--- src/rtl/context_swap_unit_pkg.sv ---
// Shared definitions for the context swap unit: FSM encoding and frame layout.
package context_swap_unit_pkg;

  localparam int FRAME_WORDS = 33;
  localparam int PC_SLOT     = 32;
  localparam int CNT_WIDTH   = 6;

  typedef enum logic [2:0] {
    IDLE          = 3'd0,
    SAVE          = 3'd1,
    SAVE_PC       = 3'd2,
    RESTORE       = 3'd3,
    RESTORE_DRAIN = 3'd4,
    DONE          = 3'd5
  } state_e;

endpackage

--- src/rtl/context_swap_unit_frame_counter.sv ---
// Frame word counter with terminal flags and the wrapping base + i address adder.
module context_frame_counter
  import context_swap_unit_pkg::*;
#(
  parameter int MEM_ADDR_WIDTH = 10
) (
  input  logic                      clk,
  input  logic                      reset,
  input  logic                      clear,
  input  logic                      inc,
  input  logic [MEM_ADDR_WIDTH-1:0] base,
  output logic [CNT_WIDTH-1:0]      count,
  output logic                      last_reg,
  output logic                      pc_slot,
  output logic [MEM_ADDR_WIDTH-1:0] frame_address
);

  logic [CNT_WIDTH-1:0] count_q;
  logic [CNT_WIDTH-1:0] count_d;

  always_comb begin
    count_d = count_q;
    if (clear) begin
      count_d = '0;
    end else if (inc) begin
      count_d = count_q + CNT_WIDTH'(1);
    end
  end

  always_ff @(posedge clk) begin
    if (reset) begin
      count_q <= '0;
    end else begin
      count_q <= count_d;
    end
  end

  assign count    = count_q;
  assign last_reg = (count_q == CNT_WIDTH'(PC_SLOT - 1));
  assign pc_slot  = (count_q == CNT_WIDTH'(PC_SLOT));
  // Truncation to the memory address width gives the silent modulo wrap.
  assign frame_address = base + MEM_ADDR_WIDTH'(count_q);

endmodule

--- src/rtl/context_swap_unit.sv ---
// Saves or restores one 32-register context plus PC as a 33-word memory frame.
module context_swap_unit
  import context_swap_unit_pkg::*;
#(
  parameter int DATA_WIDTH     = 32,
  parameter int ADDR_WIDTH     = 5,
  parameter int MEM_ADDR_WIDTH = 10
) (
  input  logic                      clk_write,
  input  logic                      reset,
  input  logic                      start_save,
  input  logic                      start_restore,
  input  logic [MEM_ADDR_WIDTH-1:0] base_address,
  input  logic [DATA_WIDTH-1:0]     save_pc,
  input  logic [DATA_WIDTH-1:0]     rb_data,
  input  logic [DATA_WIDTH-1:0]     mem_read_data,
  output logic [ADDR_WIDTH-1:0]     rb_read_address,
  output logic [ADDR_WIDTH-1:0]     rb_write_address,
  output logic [DATA_WIDTH-1:0]     rb_write_data,
  output logic                      rb_write_flag,
  output logic [MEM_ADDR_WIDTH-1:0] mem_address,
  output logic [DATA_WIDTH-1:0]     mem_write_data,
  output logic                      mem_write_enable,
  output logic [DATA_WIDTH-1:0]     restored_pc,
  output logic                      busy,
  output logic                      done,
  output logic [2:0]                dbg_state
);

  state_e                    state_q, state_d;
  logic [MEM_ADDR_WIDTH-1:0] base_q, base_d;
  logic [DATA_WIDTH-1:0]     save_pc_q, save_pc_d;
  logic [DATA_WIDTH-1:0]     restored_pc_q, restored_pc_d;

  logic                      cnt_clear;
  logic                      cnt_inc;
  logic [CNT_WIDTH-1:0]      count;
  logic                      last_reg;
  logic                      pc_slot;
  logic [MEM_ADDR_WIDTH-1:0] frame_address;

  context_frame_counter #(
    .MEM_ADDR_WIDTH(MEM_ADDR_WIDTH)
  ) u_counter (
    .clk           (clk_write),
    .reset         (reset),
    .clear         (cnt_clear),
    .inc           (cnt_inc),
    .base          (base_q),
    .count         (count),
    .last_reg      (last_reg),
    .pc_slot       (pc_slot),
    .frame_address (frame_address)
  );

  always_comb begin
    state_d          = state_q;
    base_d           = base_q;
    save_pc_d        = save_pc_q;
    restored_pc_d    = restored_pc_q;
    cnt_clear        = 1'b0;
    cnt_inc          = 1'b0;
    rb_read_address  = '0;
    rb_write_address = '0;
    rb_write_data    = '0;
    rb_write_flag    = 1'b0;
    mem_address      = '0;
    mem_write_data   = '0;
    mem_write_enable = 1'b0;
    busy             = 1'b0;
    done             = 1'b0;

    unique case (state_q)
      IDLE: begin
        // Save wins a simultaneous request; the restore is simply dropped.
        if (start_save) begin
          base_d    = base_address;
          save_pc_d = save_pc;
          cnt_clear = 1'b1;
          state_d   = SAVE;
        end else if (start_restore) begin
          base_d    = base_address;
          cnt_clear = 1'b1;
          state_d   = RESTORE;
        end
      end

      SAVE: begin
        busy             = 1'b1;
        rb_read_address  = count[ADDR_WIDTH-1:0];
        mem_address      = frame_address;
        mem_write_data   = rb_data;
        mem_write_enable = 1'b1;
        cnt_inc          = 1'b1;
        if (last_reg) begin
          state_d = SAVE_PC;
        end
      end

      SAVE_PC: begin
        busy             = 1'b1;
        mem_address      = frame_address;
        mem_write_data   = save_pc_q;
        mem_write_enable = 1'b1;
        state_d          = DONE;
      end

      RESTORE: begin
        busy        = 1'b1;
        mem_address = frame_address;
        // Read data lags the address by one cycle, so write back the previous word.
        if (count != '0) begin
          rb_write_flag    = 1'b1;
          rb_write_address = count[ADDR_WIDTH-1:0] - ADDR_WIDTH'(1);
          rb_write_data    = mem_read_data;
        end
        if (pc_slot) begin
          state_d = RESTORE_DRAIN;
        end else begin
          cnt_inc = 1'b1;
        end
      end

      RESTORE_DRAIN: begin
        busy          = 1'b1;
        restored_pc_d = mem_read_data;
        state_d       = DONE;
      end

      DONE: begin
        done    = 1'b1;
        state_d = IDLE;
      end

      default: begin
        state_d = IDLE;
      end
    endcase
  end

  always_ff @(posedge clk_write) begin
    if (reset) begin
      state_q       <= IDLE;
      base_q        <= '0;
      save_pc_q     <= '0;
      restored_pc_q <= '0;
    end else begin
      state_q       <= state_d;
      base_q        <= base_d;
      save_pc_q     <= save_pc_d;
      restored_pc_q <= restored_pc_d;
    end
  end

  assign restored_pc = restored_pc_q;
  assign dbg_state   = state_q;

endmodule

--- config.mk ---
export PLATFORM = asap7
export DESIGN_NAME = context_swap_unit
export DESIGN_NICKNAME = d
export VERILOG_FILES = /design/src/rtl/context_swap_unit_pkg.sv /design/src/rtl/context_swap_unit_frame_counter.sv /design/src/rtl/context_swap_unit.sv
export SDC_FILE = /design/constraint.sdc
export NUM_CORES = 1
export LEC_CHECK = 0
export ABC_AREA = 1
export BUFFER_PORTS_ARGS = -buffer_cell BUFx3_ASAP7_75t_R
export CAP_MARGIN = 20
export CELL_PAD_IN_SITES_DETAIL_PLACEMENT = 1
export CELL_PAD_IN_SITES_GLOBAL_PLACEMENT = 1
export CORE_MARGIN = 2
export CORE_UTILIZATION = 34
export CORNER = TC
export CTS_BUF_LIST = BUFx8_ASAP7_75t_R
export DETAILED_ROUTE_END_ITERATION = 8
export GPL_ROUTABILITY_DRIVEN = 1
export GPL_TIMING_DRIVEN = 1
export PLACE_DENSITY = 0.81
export SLEW_MARGIN = 20
export SYNTH_ARGS = -nofsm -noshare
export SYNTH_HDL_FRONTEND = slang
export SYNTH_SLANG_ARGS = --single-unit
--- constraint.sdc ---
# times in ps, capacitances in fF
create_clock -name clk_write -period 255 [get_ports clk_write]
set_clock_uncertainty 20 [all_clocks]
set_input_delay 12.75 -clock clk_write [delete_from_list [all_inputs] [get_ports clk_write]]
set_output_delay 12.75 -clock clk_write [all_outputs]
set_load 2 [all_outputs]
==> results of run 1 <==
## layer usage
layer	global-route usage, %	up-vias	routed length (µm)
M1	-	2844	-
M2	16.79	4044	921
M3	20.14	535	1494
M4	4.737	182	337
M5	4.802	0	235
M6	0	0	0
M7	0	-	0
## layout by cell type, fill, tap and decap left out, types with 7 or more instances in the layout
cell type	instances
AND2x2	7
AND2x4	7
AO32x1	32
AOI21x1	18
BUFx12f	13
BUFx2	98
BUFx3	239
BUFx6f	93
BUFx8	12
DFFHQNx1	80
INVx1	116
INVx2	8
NAND2x1	37
NAND2x2	21
NOR2x1	16
NOR2x2	46
OA211x2	70
OA21x2	19
OAI21x1	12
OR4x1	32
XOR2x2	7
## layout make-up
| class | count | area (µm²) |
|---|---|---|
| Sequential cell | 83 | 24.25 |
| Multi-Input combinational cell | 350 | 41.26 |
| Timing Repair inverter | 1 | 0.05832 |
| Clock buffer | 12 | 2.100 |
| Timing Repair Buffer | 447 | 45.48 |
| Tap cell | 106 | 3.091 |
| Fill cell | 1516 | 83.86 |
| Inverter | 127 | 5.832 |
| Clock inverter | 4 | 0.3937 |
## sequential cells by signal, summed over array words and instances (netlist names)
signal and cells:
restored_pc 32, base_q 10, save_pc_q 32, dbg_state 3, u_counter.count 6
## what timing repair did
item | 4_1_cts | 5_1_grt
hold endpoints to repair | 77 | 0
gates resized for setup | 130 | 107
hold buffers | 98 | 0
endpoints found under the setup margin | 97 | 165
setup buffers | 18 | 21
pin swaps | 33 | 48
gates cloned | 10 | 13
## cells in the mapped netlist
| cell type | instances |
|---|---|
| XOR2x2 | 7 |
| XNOR2x2 | 3 |
| OR3x1 | 1 |
| BUFx6f | 8 |
| BUFx2 | 35 |
| OA21x2 | 19 |
| OA211x2 | 70 |
| NAND3x1 | 5 |
| INVx1 | 122 |
| INVx3 | 1 |
| OAI21x1 | 12 |
| AND3x1 | 5 |
| AND4x1 | 1 |
| AND2x2 | 14 |
| AOI21x1 | 18 |
| AND4x2 | 1 |
| BUFx3 | 4 |
| NOR2x2 | 4 |
| OR4x1 | 32 |
| AO32x1 | 32 |
| DFFHQNx1 | 83 |
| AO21x1 | 7 |
| NOR2x1 | 58 |
| NAND2x2 | 2 |
| AOI211x1 | 1 |
| INVx4 | 1 |
| AND3x4 | 1 |
| NAND2x1 | 56 |
| BUFx4f | 2 |
| INVx2 | 3 |
| FAx1 | 1 |
## cells by family (layout without fill, tap and decap cells)
logic type,count (synthesis),count (layout),synth area share [%]
AND/OR/NAND/NOR,180,180,24.00
AO/OA/AOI/OAI,159,159,25.46
flip-flops,83,83,34.00
XOR/XNOR,10,10,2.253
buffers and inverters,176,591,14.01
adder cells (fa/ha/maj),1,1,0.2867
## worst max-delay path, cell delays in order (launching register included)
cell and delay [ps]:
DFFHQNx1 65, NOR2x2 21, FAx1 25, INVx1 20, NAND2x1 18, OAI21x1 15
AOI21x1 32, NOR2x2 23, NOR2x2 15, NOR2x2 11, BUFx6f 19
## power breakdown
group          total [mW]  internal [mW]  switching (mW)
Combinational       0.744          0.396           0.348
Sequential          0.491          0.467          0.0243
Clock               0.318          0.169           0.150
## stage by stage
step | hold slack, ps | area (µm²) | setup TNS (ps)
global route | 0.2777 | 122.5 | -7885
detailed placement | 5.020 | 96.78 | -1137
CTS | 0.2652 | 115.1 | -6103
finish | 2.372 | 122.5 | -6577
floorplan | -14.55 | 71.28 | -81.21
global placement | 4.508 | 96.78 | -951.8
## how the worst max path moves through the flow
| stage | start | to | slack (ps) | cells after the start |
|---|---|---|---|---|
| 6_report | base_q[0]$_SDFFE_PP0P_ | mem_address[7] | -97 | 10 |
| 5_1_grt | base_q[0]$_SDFFE_PP0P_ | mem_address[7] | -110 | 10 |
| 3_3_place_gp | base_q[0]$_SDFFE_PP0P_ | mem_address[7] | -29 | 10 |
| 2_1_floorplan | u_counter.count[0]$_SDFFE_PP0P_ | mem_address[7] | -20 | 10 |
| 4_1_cts | base_q[0]$_SDFFE_PP0P_ | mem_address[7] | -92 | 10 |
| 3_5_place_dp | base_q[0]$_SDFFE_PP0P_ | mem_address[7] | -32 | 10 |
==> impl_metrics.ini, run 1 <==
[synthesis]
syn_area_um2 = 71.19
synthesis.nets = 720
synthCells = 609
ys_top_cells_by_area = DFFHQNx1 (34%), OA211x2 (11%), INVx1 (7.5%)
ys_seq_elements = 83
synth.distinct_cells = 31
synth_top_cell_by_area = DFFHQNx1
ys_seq_area_share_pct = 34.00
syn_area_per_cell_um2 = 0.1169
yosys.area.top_type_share_pct = 34.00
yosys_warnings = 1

[sta]
rsz0062_at_grt = yes
timing.fmax_ghz = 2.841
tightest_slew_ps = 116.1
hold_violations = 0
final_max_slew_viol_count = 0
setup_viol = 145
fin_crit_sh_pct = 138.0
fin_ws_ps = -96.99
maxSlewHeadroom_pct = 63.71
min_period_ps = 352.0

[detailed_routing]
drc = 0
routed_wl_um = 2988
dr.pass1.iters = 3
vias_per_cell = 6.730
routedWlPerCell_um = 2.644
drtIter0Drc = 134
dr_total_vias = 7605
antenna_left = 0

[placement]
port_buffers = 232
place_ws_ps = -31.53
place_congestion = 0.5655
dpl.cell_count = 963
dp_hpwl_um = 1783

[worst_setup_path]
reg2reg_depth = 8
rr_startpoint = dbg_state[1]$_SDFFE_PP0P_
path_class = flop to output port
timing.rr.end = u_counter.count[4]$_SDFFE_PP0P_
worstPathRequired_ps = 222
start_kind = flop
path_max_fanout = 5
end_kind = output port
r2r_slack_ps = -44
cp.arrival_ps = 319

[pwr]
max-vdd-ir-drop_v = 0.004480
p_leak_nw = 147.9
power_density_nw_per_um2 = 12690
p_total_mw = 1.554

[hold_path]
min_path_type = primary input to flop
hold_end = save_pc_q[30]$_SDFFE_PP0P_
whs_path_depth = 4
hp-start = save_pc[30]

[floorplanning]
dieArea_um2 = 341.1
ioPinCount = 233
start_util_pct = 34.51
die_w_um = 18.47
fp.dieH_um = 18.47
row_count = 53
core_um2 = 206.3

[global_route]
grt_max_degree = 77
grt_pass1_wl_um = 4114
grt_pass1_vias = 7313
grt_use_total_pct = 9.523
overflow = 0

[clock_network]
h-tree-depth = 3
clockBufferDepth = 2
clk_latency_ps = 55
cts_tree = done
clk_pin_slew_worst_paths_ps = 18
root_buffer = BUFx8
cts.sinks = 83
cts_buffers = 9

[cells_and_area]
num_antenna_cells = 0
layoutNonFillerInstCount = 1130
nets = 1130
utilization_pct = 59.35
drive_gt1_share_pct = 64.75
syn2layout_area_growth_pct = 72.00

[flow_run]
drv_cap = 0

[status]
violations = negative setup slack
outcome = finished with violations
Power figures use the tool's default switching activity.
==> inputs of run 2 (changes only) <==
--- a/config.mk
+++ b/config.mk
@@ -5,19 +5,18 @@
 export SDC_FILE = /design/constraint.sdc
 export NUM_CORES = 1
 export LEC_CHECK = 0
-export ABC_AREA = 1
 export BUFFER_PORTS_ARGS = -buffer_cell BUFx3_ASAP7_75t_R
 export CAP_MARGIN = 20
 export CELL_PAD_IN_SITES_DETAIL_PLACEMENT = 1
 export CELL_PAD_IN_SITES_GLOBAL_PLACEMENT = 1
 export CORE_MARGIN = 2
-export CORE_UTILIZATION = 34
+export CORE_UTILIZATION = 33
 export CORNER = TC
 export CTS_BUF_LIST = BUFx8_ASAP7_75t_R
 export DETAILED_ROUTE_END_ITERATION = 8
 export GPL_ROUTABILITY_DRIVEN = 1
 export GPL_TIMING_DRIVEN = 1
-export PLACE_DENSITY = 0.81
+export PLACE_DENSITY = 0.8
 export SLEW_MARGIN = 20
 export SYNTH_ARGS = -nofsm -noshare
 export SYNTH_HDL_FRONTEND = slang
==> run 2 against run 1 <==
- the flow still finishes with violations (negative setup slack)
- clock power is 6.9% lower
- synthesized cell count is 12% lower
- final cell count is 1.3% lower
- register-to-register slack worse by 46 ps
- wire length is 14% higher
- combinational power is 8.9% lower
- sequential power is 3% lower
- setup slack worse by 29 ps
- hold slack worse by 0.14 ps
- clock-buffer cell count is 3 lower
- fmax is 7.7% lower
- largest cell class unchanged
==> impl_metrics.ini, run 2 <==
[cells_and_area]
drive_gt1_share_pct = 74.14
final_common_cell = BUFx3
finalInstanceArea_um2 = 123.2
nets = 1119
num_antenna_cells = 0
nFillCells = 1461
layoutNonFillerInstCount = 1115
syn2layout_area_growth_pct = 87.67
final_cell_mix = BUFx3 (231), BUFx2 (173), BUFx6f (86), DFFHQNx1 (81), OA211x2 (76)

[placement]
port_buffers = 232
dp_hpwl_um = 1744
place_ws_ps = -68.04
dpl.cell_count = 872
placed_area_um2 = 90.79
place_congestion = 0.5661

[synthesis]
synthesis.nets = 646
synth_top_cell_by_area = DFFHQNx1
synth_most_common_cell = DFFHQNx1
ys_seq_elements = 83
ys_seq_area_share_pct = 36.88
syn_area_per_cell_um2 = 0.1227
yosys.area.top_type_share_pct = 36.88
yosys_warnings = 1
syn_area_um2 = 65.63
synthTopCellsByCount = DFFHQNx1 (83), OA211x2 (76), INVx1 (73), NAND2x1 (49), BUFx2 (42)
synthCells = 535
synth.distinct_cells = 33
async_flop_share_pct = 0
ys.flop_type = DFFHQNx1
ys_top_cells_by_area = DFFHQNx1 (37%), OA211x2 (14%), NAND2x1 (6.5%)

[worst_setup_path]
path_max_fanout = 6
slowest_delay_ps = 59
reg2reg_depth = 9
crit_chain = BUFx3, BUFx6f, OA211x2, OR3x1, OA22x2, OA21x2, XNOR2x2, NOR2x1, BUFx3
start_kind = flop
r2r_slack_ps = -90
cpMostUsedCell = BUFx3
cp.arrival_ps = 348
cpMaxStageDelayCell = DFFHQNx1
worstPathRequired_ps = 222
path_class = flop to output port
end_kind = output port

[sta]
timing.fmax_ghz = 2.623
maxSlewHeadroom_pct = 70.50
fin_tns_setup_ps = -11496
final_max_slew_viol_count = 0
tightest_slew_ps = 94.39
fin_crit_sh_pct = 149.5
rsz0062_at_grt = yes
setup_viol = 172
min_period_ps = 381.2
hold_violations = 0
fin_ws_ps = -126.2
hold_ws_ps = 2.228

[detailed_routing]
routed_wl_um = 3411
wl_m2_um = 1060
dr.pass1.iters = 4
antenna_left = 0
dr_total_vias = 7663
routedWlPerCell_um = 3.059
m4WireLength_um = 394
drtIter0Drc = 182
vias_per_cell = 6.873
dr_wl_m3_um = 1811
drc = 0

[flow_run]
drv_cap = 0

[pwr]
power_density_nw_per_um2 = 11770
max-vdd-ir-drop_v = 0.004187
p_leak_nw = 155.0

[floorplanning]
dieArea_um2 = 327.6
core_um2 = 193.3
fp.dieH_um = 18.10
row_count = 51
ioPinCount = 233
die_w_um = 18.10
start_util_pct = 33.94

[clock_network]
cts_tree = done
root_buffer = BUFx8
clockBufferDepth = 2
clk_latency_ps = 55
cts.sinks = 83
h-tree-depth = 3
clk_pin_slew_worst_paths_ps = 20
cts_buffers = 9

[status]
outcome = finished with violations
violations = negative setup slack

[global_route]
grt_pass1_vias = 7371
overflow = 0
grt_use_total_pct = 11.05
grt_max_degree = 43
grt_pass1_wl_um = 4466

[hold_path]
min_path_type = primary input to flop
whs_path_depth = 4
==> run 2: changes by cell type in the layout (fill, tap and decap cells not counted), sizes merged, moves of 15 or more <==
cell	delta
INV	-52
AOI21	-15
OR4	-31
BUF	+63
AO21	+28
NOR2	-41
AND2	+27
==> run 2: path summary, 6_finish.rpt <==
| path | to | from |
|---|---|---|
| min | save_pc_q[9]$_SDFFE_PP0P_ | save_pc[9] |
| max | mem_address[5] | u_counter.count[1]$_SDFFE_PP0P_ |
| max reg2reg | u_counter.count[4]$_SDFFE_PP0P_ | u_counter.count[1]$_SDFFE_PP0P_ |
| min reg2reg | restored_pc[31]$_SDFFE_PP0P_ | restored_pc[31]$_SDFFE_PP0P_ |
==> run 2: critical path: cells and delay by family, from the launching register on <==
family,cells,cell delay (ps)
and+or+nand+nor,2,46
DFF,1,59
AOI/OAI and AO/OA,3,90
buffers and inverters,3,65
xor gates and xnor gates,1,30
==> run 2: report_power, final <==
part	switching, mW	internal, mW	total (mW)
combinational	0.295	0.383	0.678
sequential	0.0267	0.449	0.476
clock	0.161	0.135	0.296
total	0.483	0.967	1.45
==> run 2: cells by family after synthesis <==
family | synth area share (%)
compound gates | 27.88
xor+xnor | 3.666
fa+ha+maj | 1.111
buf+inv | 11.09
flops | 36.88
simple gates | 19.37
==> run 2: timing repair <==
action	4_1_cts	5_1_grt
gates resized for setup	144	133
hold buffers	170	2
setup endpoints to repair	171	173
endpoints found under the hold margin	83	2
setup buffers	16	15
pin swaps	75	39
cloned	23	5
==> run 2: through the flow <==
| step | total power, mW | utilization (%) |
|---|---|---|
| 5_1_grt | 1.480 | 63.70 |
| 2_1_floorplan | 0.7751 | - |
| 3_5_place_dp | 0.9384 | 46.96 |
| 6_report | 1.450 | 63.70 |
| 3_3_place_gp | 0.9297 | 46.96 |
| 4_1_cts | 1.376 | 59.83 |
==> run 2: area by class of cell <==
class / instances / area, µm² / share of cell area (%)
clock buffers: 9 / 1.575 / 1.279
repair buffers: 513 / 50.75 / 41.21
multi-input cells: 327 / 39.23 / 31.86
clock inverters: 7 / 0.8456 / 0.6866
inverters: 74 / 3.543 / 2.877
flip-flops and latches: 83 / 24.23 / 19.68
well taps: 102 / 2.974 / 2.415
==> run 2: per-layer routing <==
| metal | global-route usage (%) | vias to the layer above | share of wire, % |
|---|---|---|---|
| M4 | 5.806 | 125 | 12 |
| M1 | - | 2773 | - |
| M7 | 0 | - | 0 |
| M3 | 24.76 | 581 | 53 |
| M5 | 3.067 | 0 | 4.2 |
| M6 | 0 | 0 | 0 |
| M2 | 19.77 | 4184 | 31 |
==> inputs of run 3 (changes only) <==
--- a/config.mk
+++ b/config.mk
@@ -10,13 +10,13 @@
 export CELL_PAD_IN_SITES_DETAIL_PLACEMENT = 1
 export CELL_PAD_IN_SITES_GLOBAL_PLACEMENT = 1
 export CORE_MARGIN = 2
-export CORE_UTILIZATION = 33
+export CORE_UTILIZATION = 37
 export CORNER = TC
 export CTS_BUF_LIST = BUFx8_ASAP7_75t_R
 export DETAILED_ROUTE_END_ITERATION = 8
 export GPL_ROUTABILITY_DRIVEN = 1
 export GPL_TIMING_DRIVEN = 1
-export PLACE_DENSITY = 0.8
+export PLACE_DENSITY = 0.85
 export SLEW_MARGIN = 20
 export SYNTH_ARGS = -nofsm -noshare
 export SYNTH_HDL_FRONTEND = slang
==> constraint.sdc (replaced) <==
# times in ps, capacitances in fF
create_clock -name clk_write -period 437 [get_ports clk_write]
set_clock_uncertainty 20 [all_clocks]
set_input_delay 21.85 -clock clk_write [delete_from_list [all_inputs] [get_ports clk_write]]
set_output_delay 21.85 -clock clk_write [all_outputs]
set_load 2 [all_outputs]
==> run 3 against run 2 <==
- the flow now finishes without violations
- utilization shrank 6.0 points
- clock power shrank 40%
- first-iteration DRC count shrank 14%
- critical path depth is the same
- clock-buffer cell count grew 2
==> impl_metrics.ini, run 3 (synthesis gave the netlist of run 2 again) <==
[pwr]
p_leak_nw = 104.0
p_total_uw = 720.2
max-vdd-ir-drop_v = 0.002356
power_density_nw_per_um2 = 7274

[sta]
fin_tns_setup_ps = 0
tightest_slew_ps = 238.4
fin_ws_ps = 16.56
timing.fmax_ghz = 2.378
maxSlewHeadroom_pct = 25.51
hold_ws_ps = 5.632
fin_crit_sh_pct = 96.21
setup_viol = 0
hold_violations = 0
min_period_ps = 420.4
rsz0062_at_grt = no
final_max_slew_viol_count = 0

[clock_network]
cts.sinks = 83
cts_buffers = 9
clockBufferDepth = 2
root_buffer = BUFx8
h-tree-depth = 3
cts_setup_buffers = 0
cts_tree = done
clk_pin_slew_worst_paths_ps = 18
clk_latency_ps = 55

[detailed_routing]
drtIter0Drc = 157
vias_per_cell = 6.694
dr.pass1.iters = 4
drc = 0
dr_total_vias = 6620
antenna_left = 0
routed_wl_um = 2514
routedWlPerCell_um = 2.542

[floorplanning]
dieArea_um2 = 299.9
ioPinCount = 233
core_um2 = 171.5
die_w_um = 17.32
fp.dieH_um = 17.32
row_count = 48
start_util_pct = 38.27

[cells_and_area]
final_common_cell = BUFx3
utilization_pct = 57.74
num_antenna_cells = 0
drive_gt1_share_pct = 64.17
finalInstanceArea_um2 = 99.00
layoutNonFillerInstCount = 989
syn2layout_area_growth_pct = 50.85
final_cell_mix = BUFx3 (241), BUFx2 (152), DFFHQNx1 (83), OA211x2 (76), INVx1 (72)
nets = 999

[placement]
port_buffers = 232
place_congestion = 0.5816
placed_area_um2 = 85.56
place_ws_ps = 80.59
dpl.cell_count = 821
dp_hpwl_um = 1632

[global_route]
grt_max_degree = 76
grt_pass1_wl_um = 3722
overflow = 0
grt_use_total_pct = 9.777
grt_pass1_vias = 6568

[worst_setup_path]
path_max_fanout = 6
slowest_delay_ps = 68
cp.arrival_ps = 379
worstPathRequired_ps = 395
cpMaxStageDelayCell = DFFHQNx1
crit_chain = INVx1, FAx1, MAJx2, OA221x2, OR3x1, OR2x2, XNOR2x2, NOR2x1, BUFx3
path_buf_inv = 2
path_class = flop to output port
start_kind = flop
r2r_slack_ps = 83
cp_top_family = simple AND/OR/NAND/NOR gates
end_kind = output port

[status]
outcome = finished, final reports clean

[hold_path]
min_path_type = primary input to flop

[flow_run]
drv_cap = 0
run 3: cell count changes in the layout (fill, tap and decap cells not counted), sizes merged:
cell	delta
CKINVDC	-1
BUF	-118
INV	-1
run 3: area by class of cell:
class / count / area [µm²]
fillers: 1342 / 72.46
multi-input cells: 327 / 34.15
repair buffers: 393 / 32.16
flip-flops and latches: 83 / 24.20
inverters: 74 / 3.324
well taps: 96 / 2.799
clock buffers: 11 / 1.925
clock inverters: 5 / 0.4374
run 3: report_power, final:
part           internal, mW  switching [mW]  total, mW
clock                0.0911          0.0871      0.178
combinational         0.139           0.122      0.262
sequential            0.263          0.0178      0.280
total                 0.493           0.227      0.720
run 3: worst reg2reg max path, delay by kind of cell, from the launching register on:
kind,cells,stage delay (ps)
flip-flops,1,96
AND/OR/NAND/NOR,4,146
AO/OA/AOI/OAI,1,38
XOR/XNOR,1,42
run 3: path summary, 6_finish.rpt:
check | startpoint | end | depth (start not counted)
worst max-delay path | base_q[1]$_SDFFE_PP0P_ | mem_address[8] | 9
worst max register to register | u_counter.count[2]$_SDFFE_PP0P_ | u_counter.count[4]$_SDFFE_PP0P_ | 6
worst min-delay path | start_restore | dbg_state[1]$_SDFFE_PP0P_ | 5
worst min register to register | restored_pc[8]$_SDFFE_PP0P_ | restored_pc[8]$_SDFFE_PP0P_ | 2
run 3: timing repair:
item / 4_1_cts / 5_1_grt
hold buffers: 152 / 0
gates resized for setup: 0 / 0
setup endpoints to repair: 0 / 0
hold endpoints to repair: 77 / 0
run 3: metal layers:
metal  routed length (µm)  vias to the layer above  share of wire [%]  global-route usage (%)
M7                      0                        -                  0                       0
M6                      0                        0                  0                       0
M5                    125                        2                5.0                   3.320
M4                    329                      133                 13                   5.876
M3                   1202                      462                 48                   20.20
M1                      -                     2533                  -                       -
M2                    857                     3490                 34                   18.29
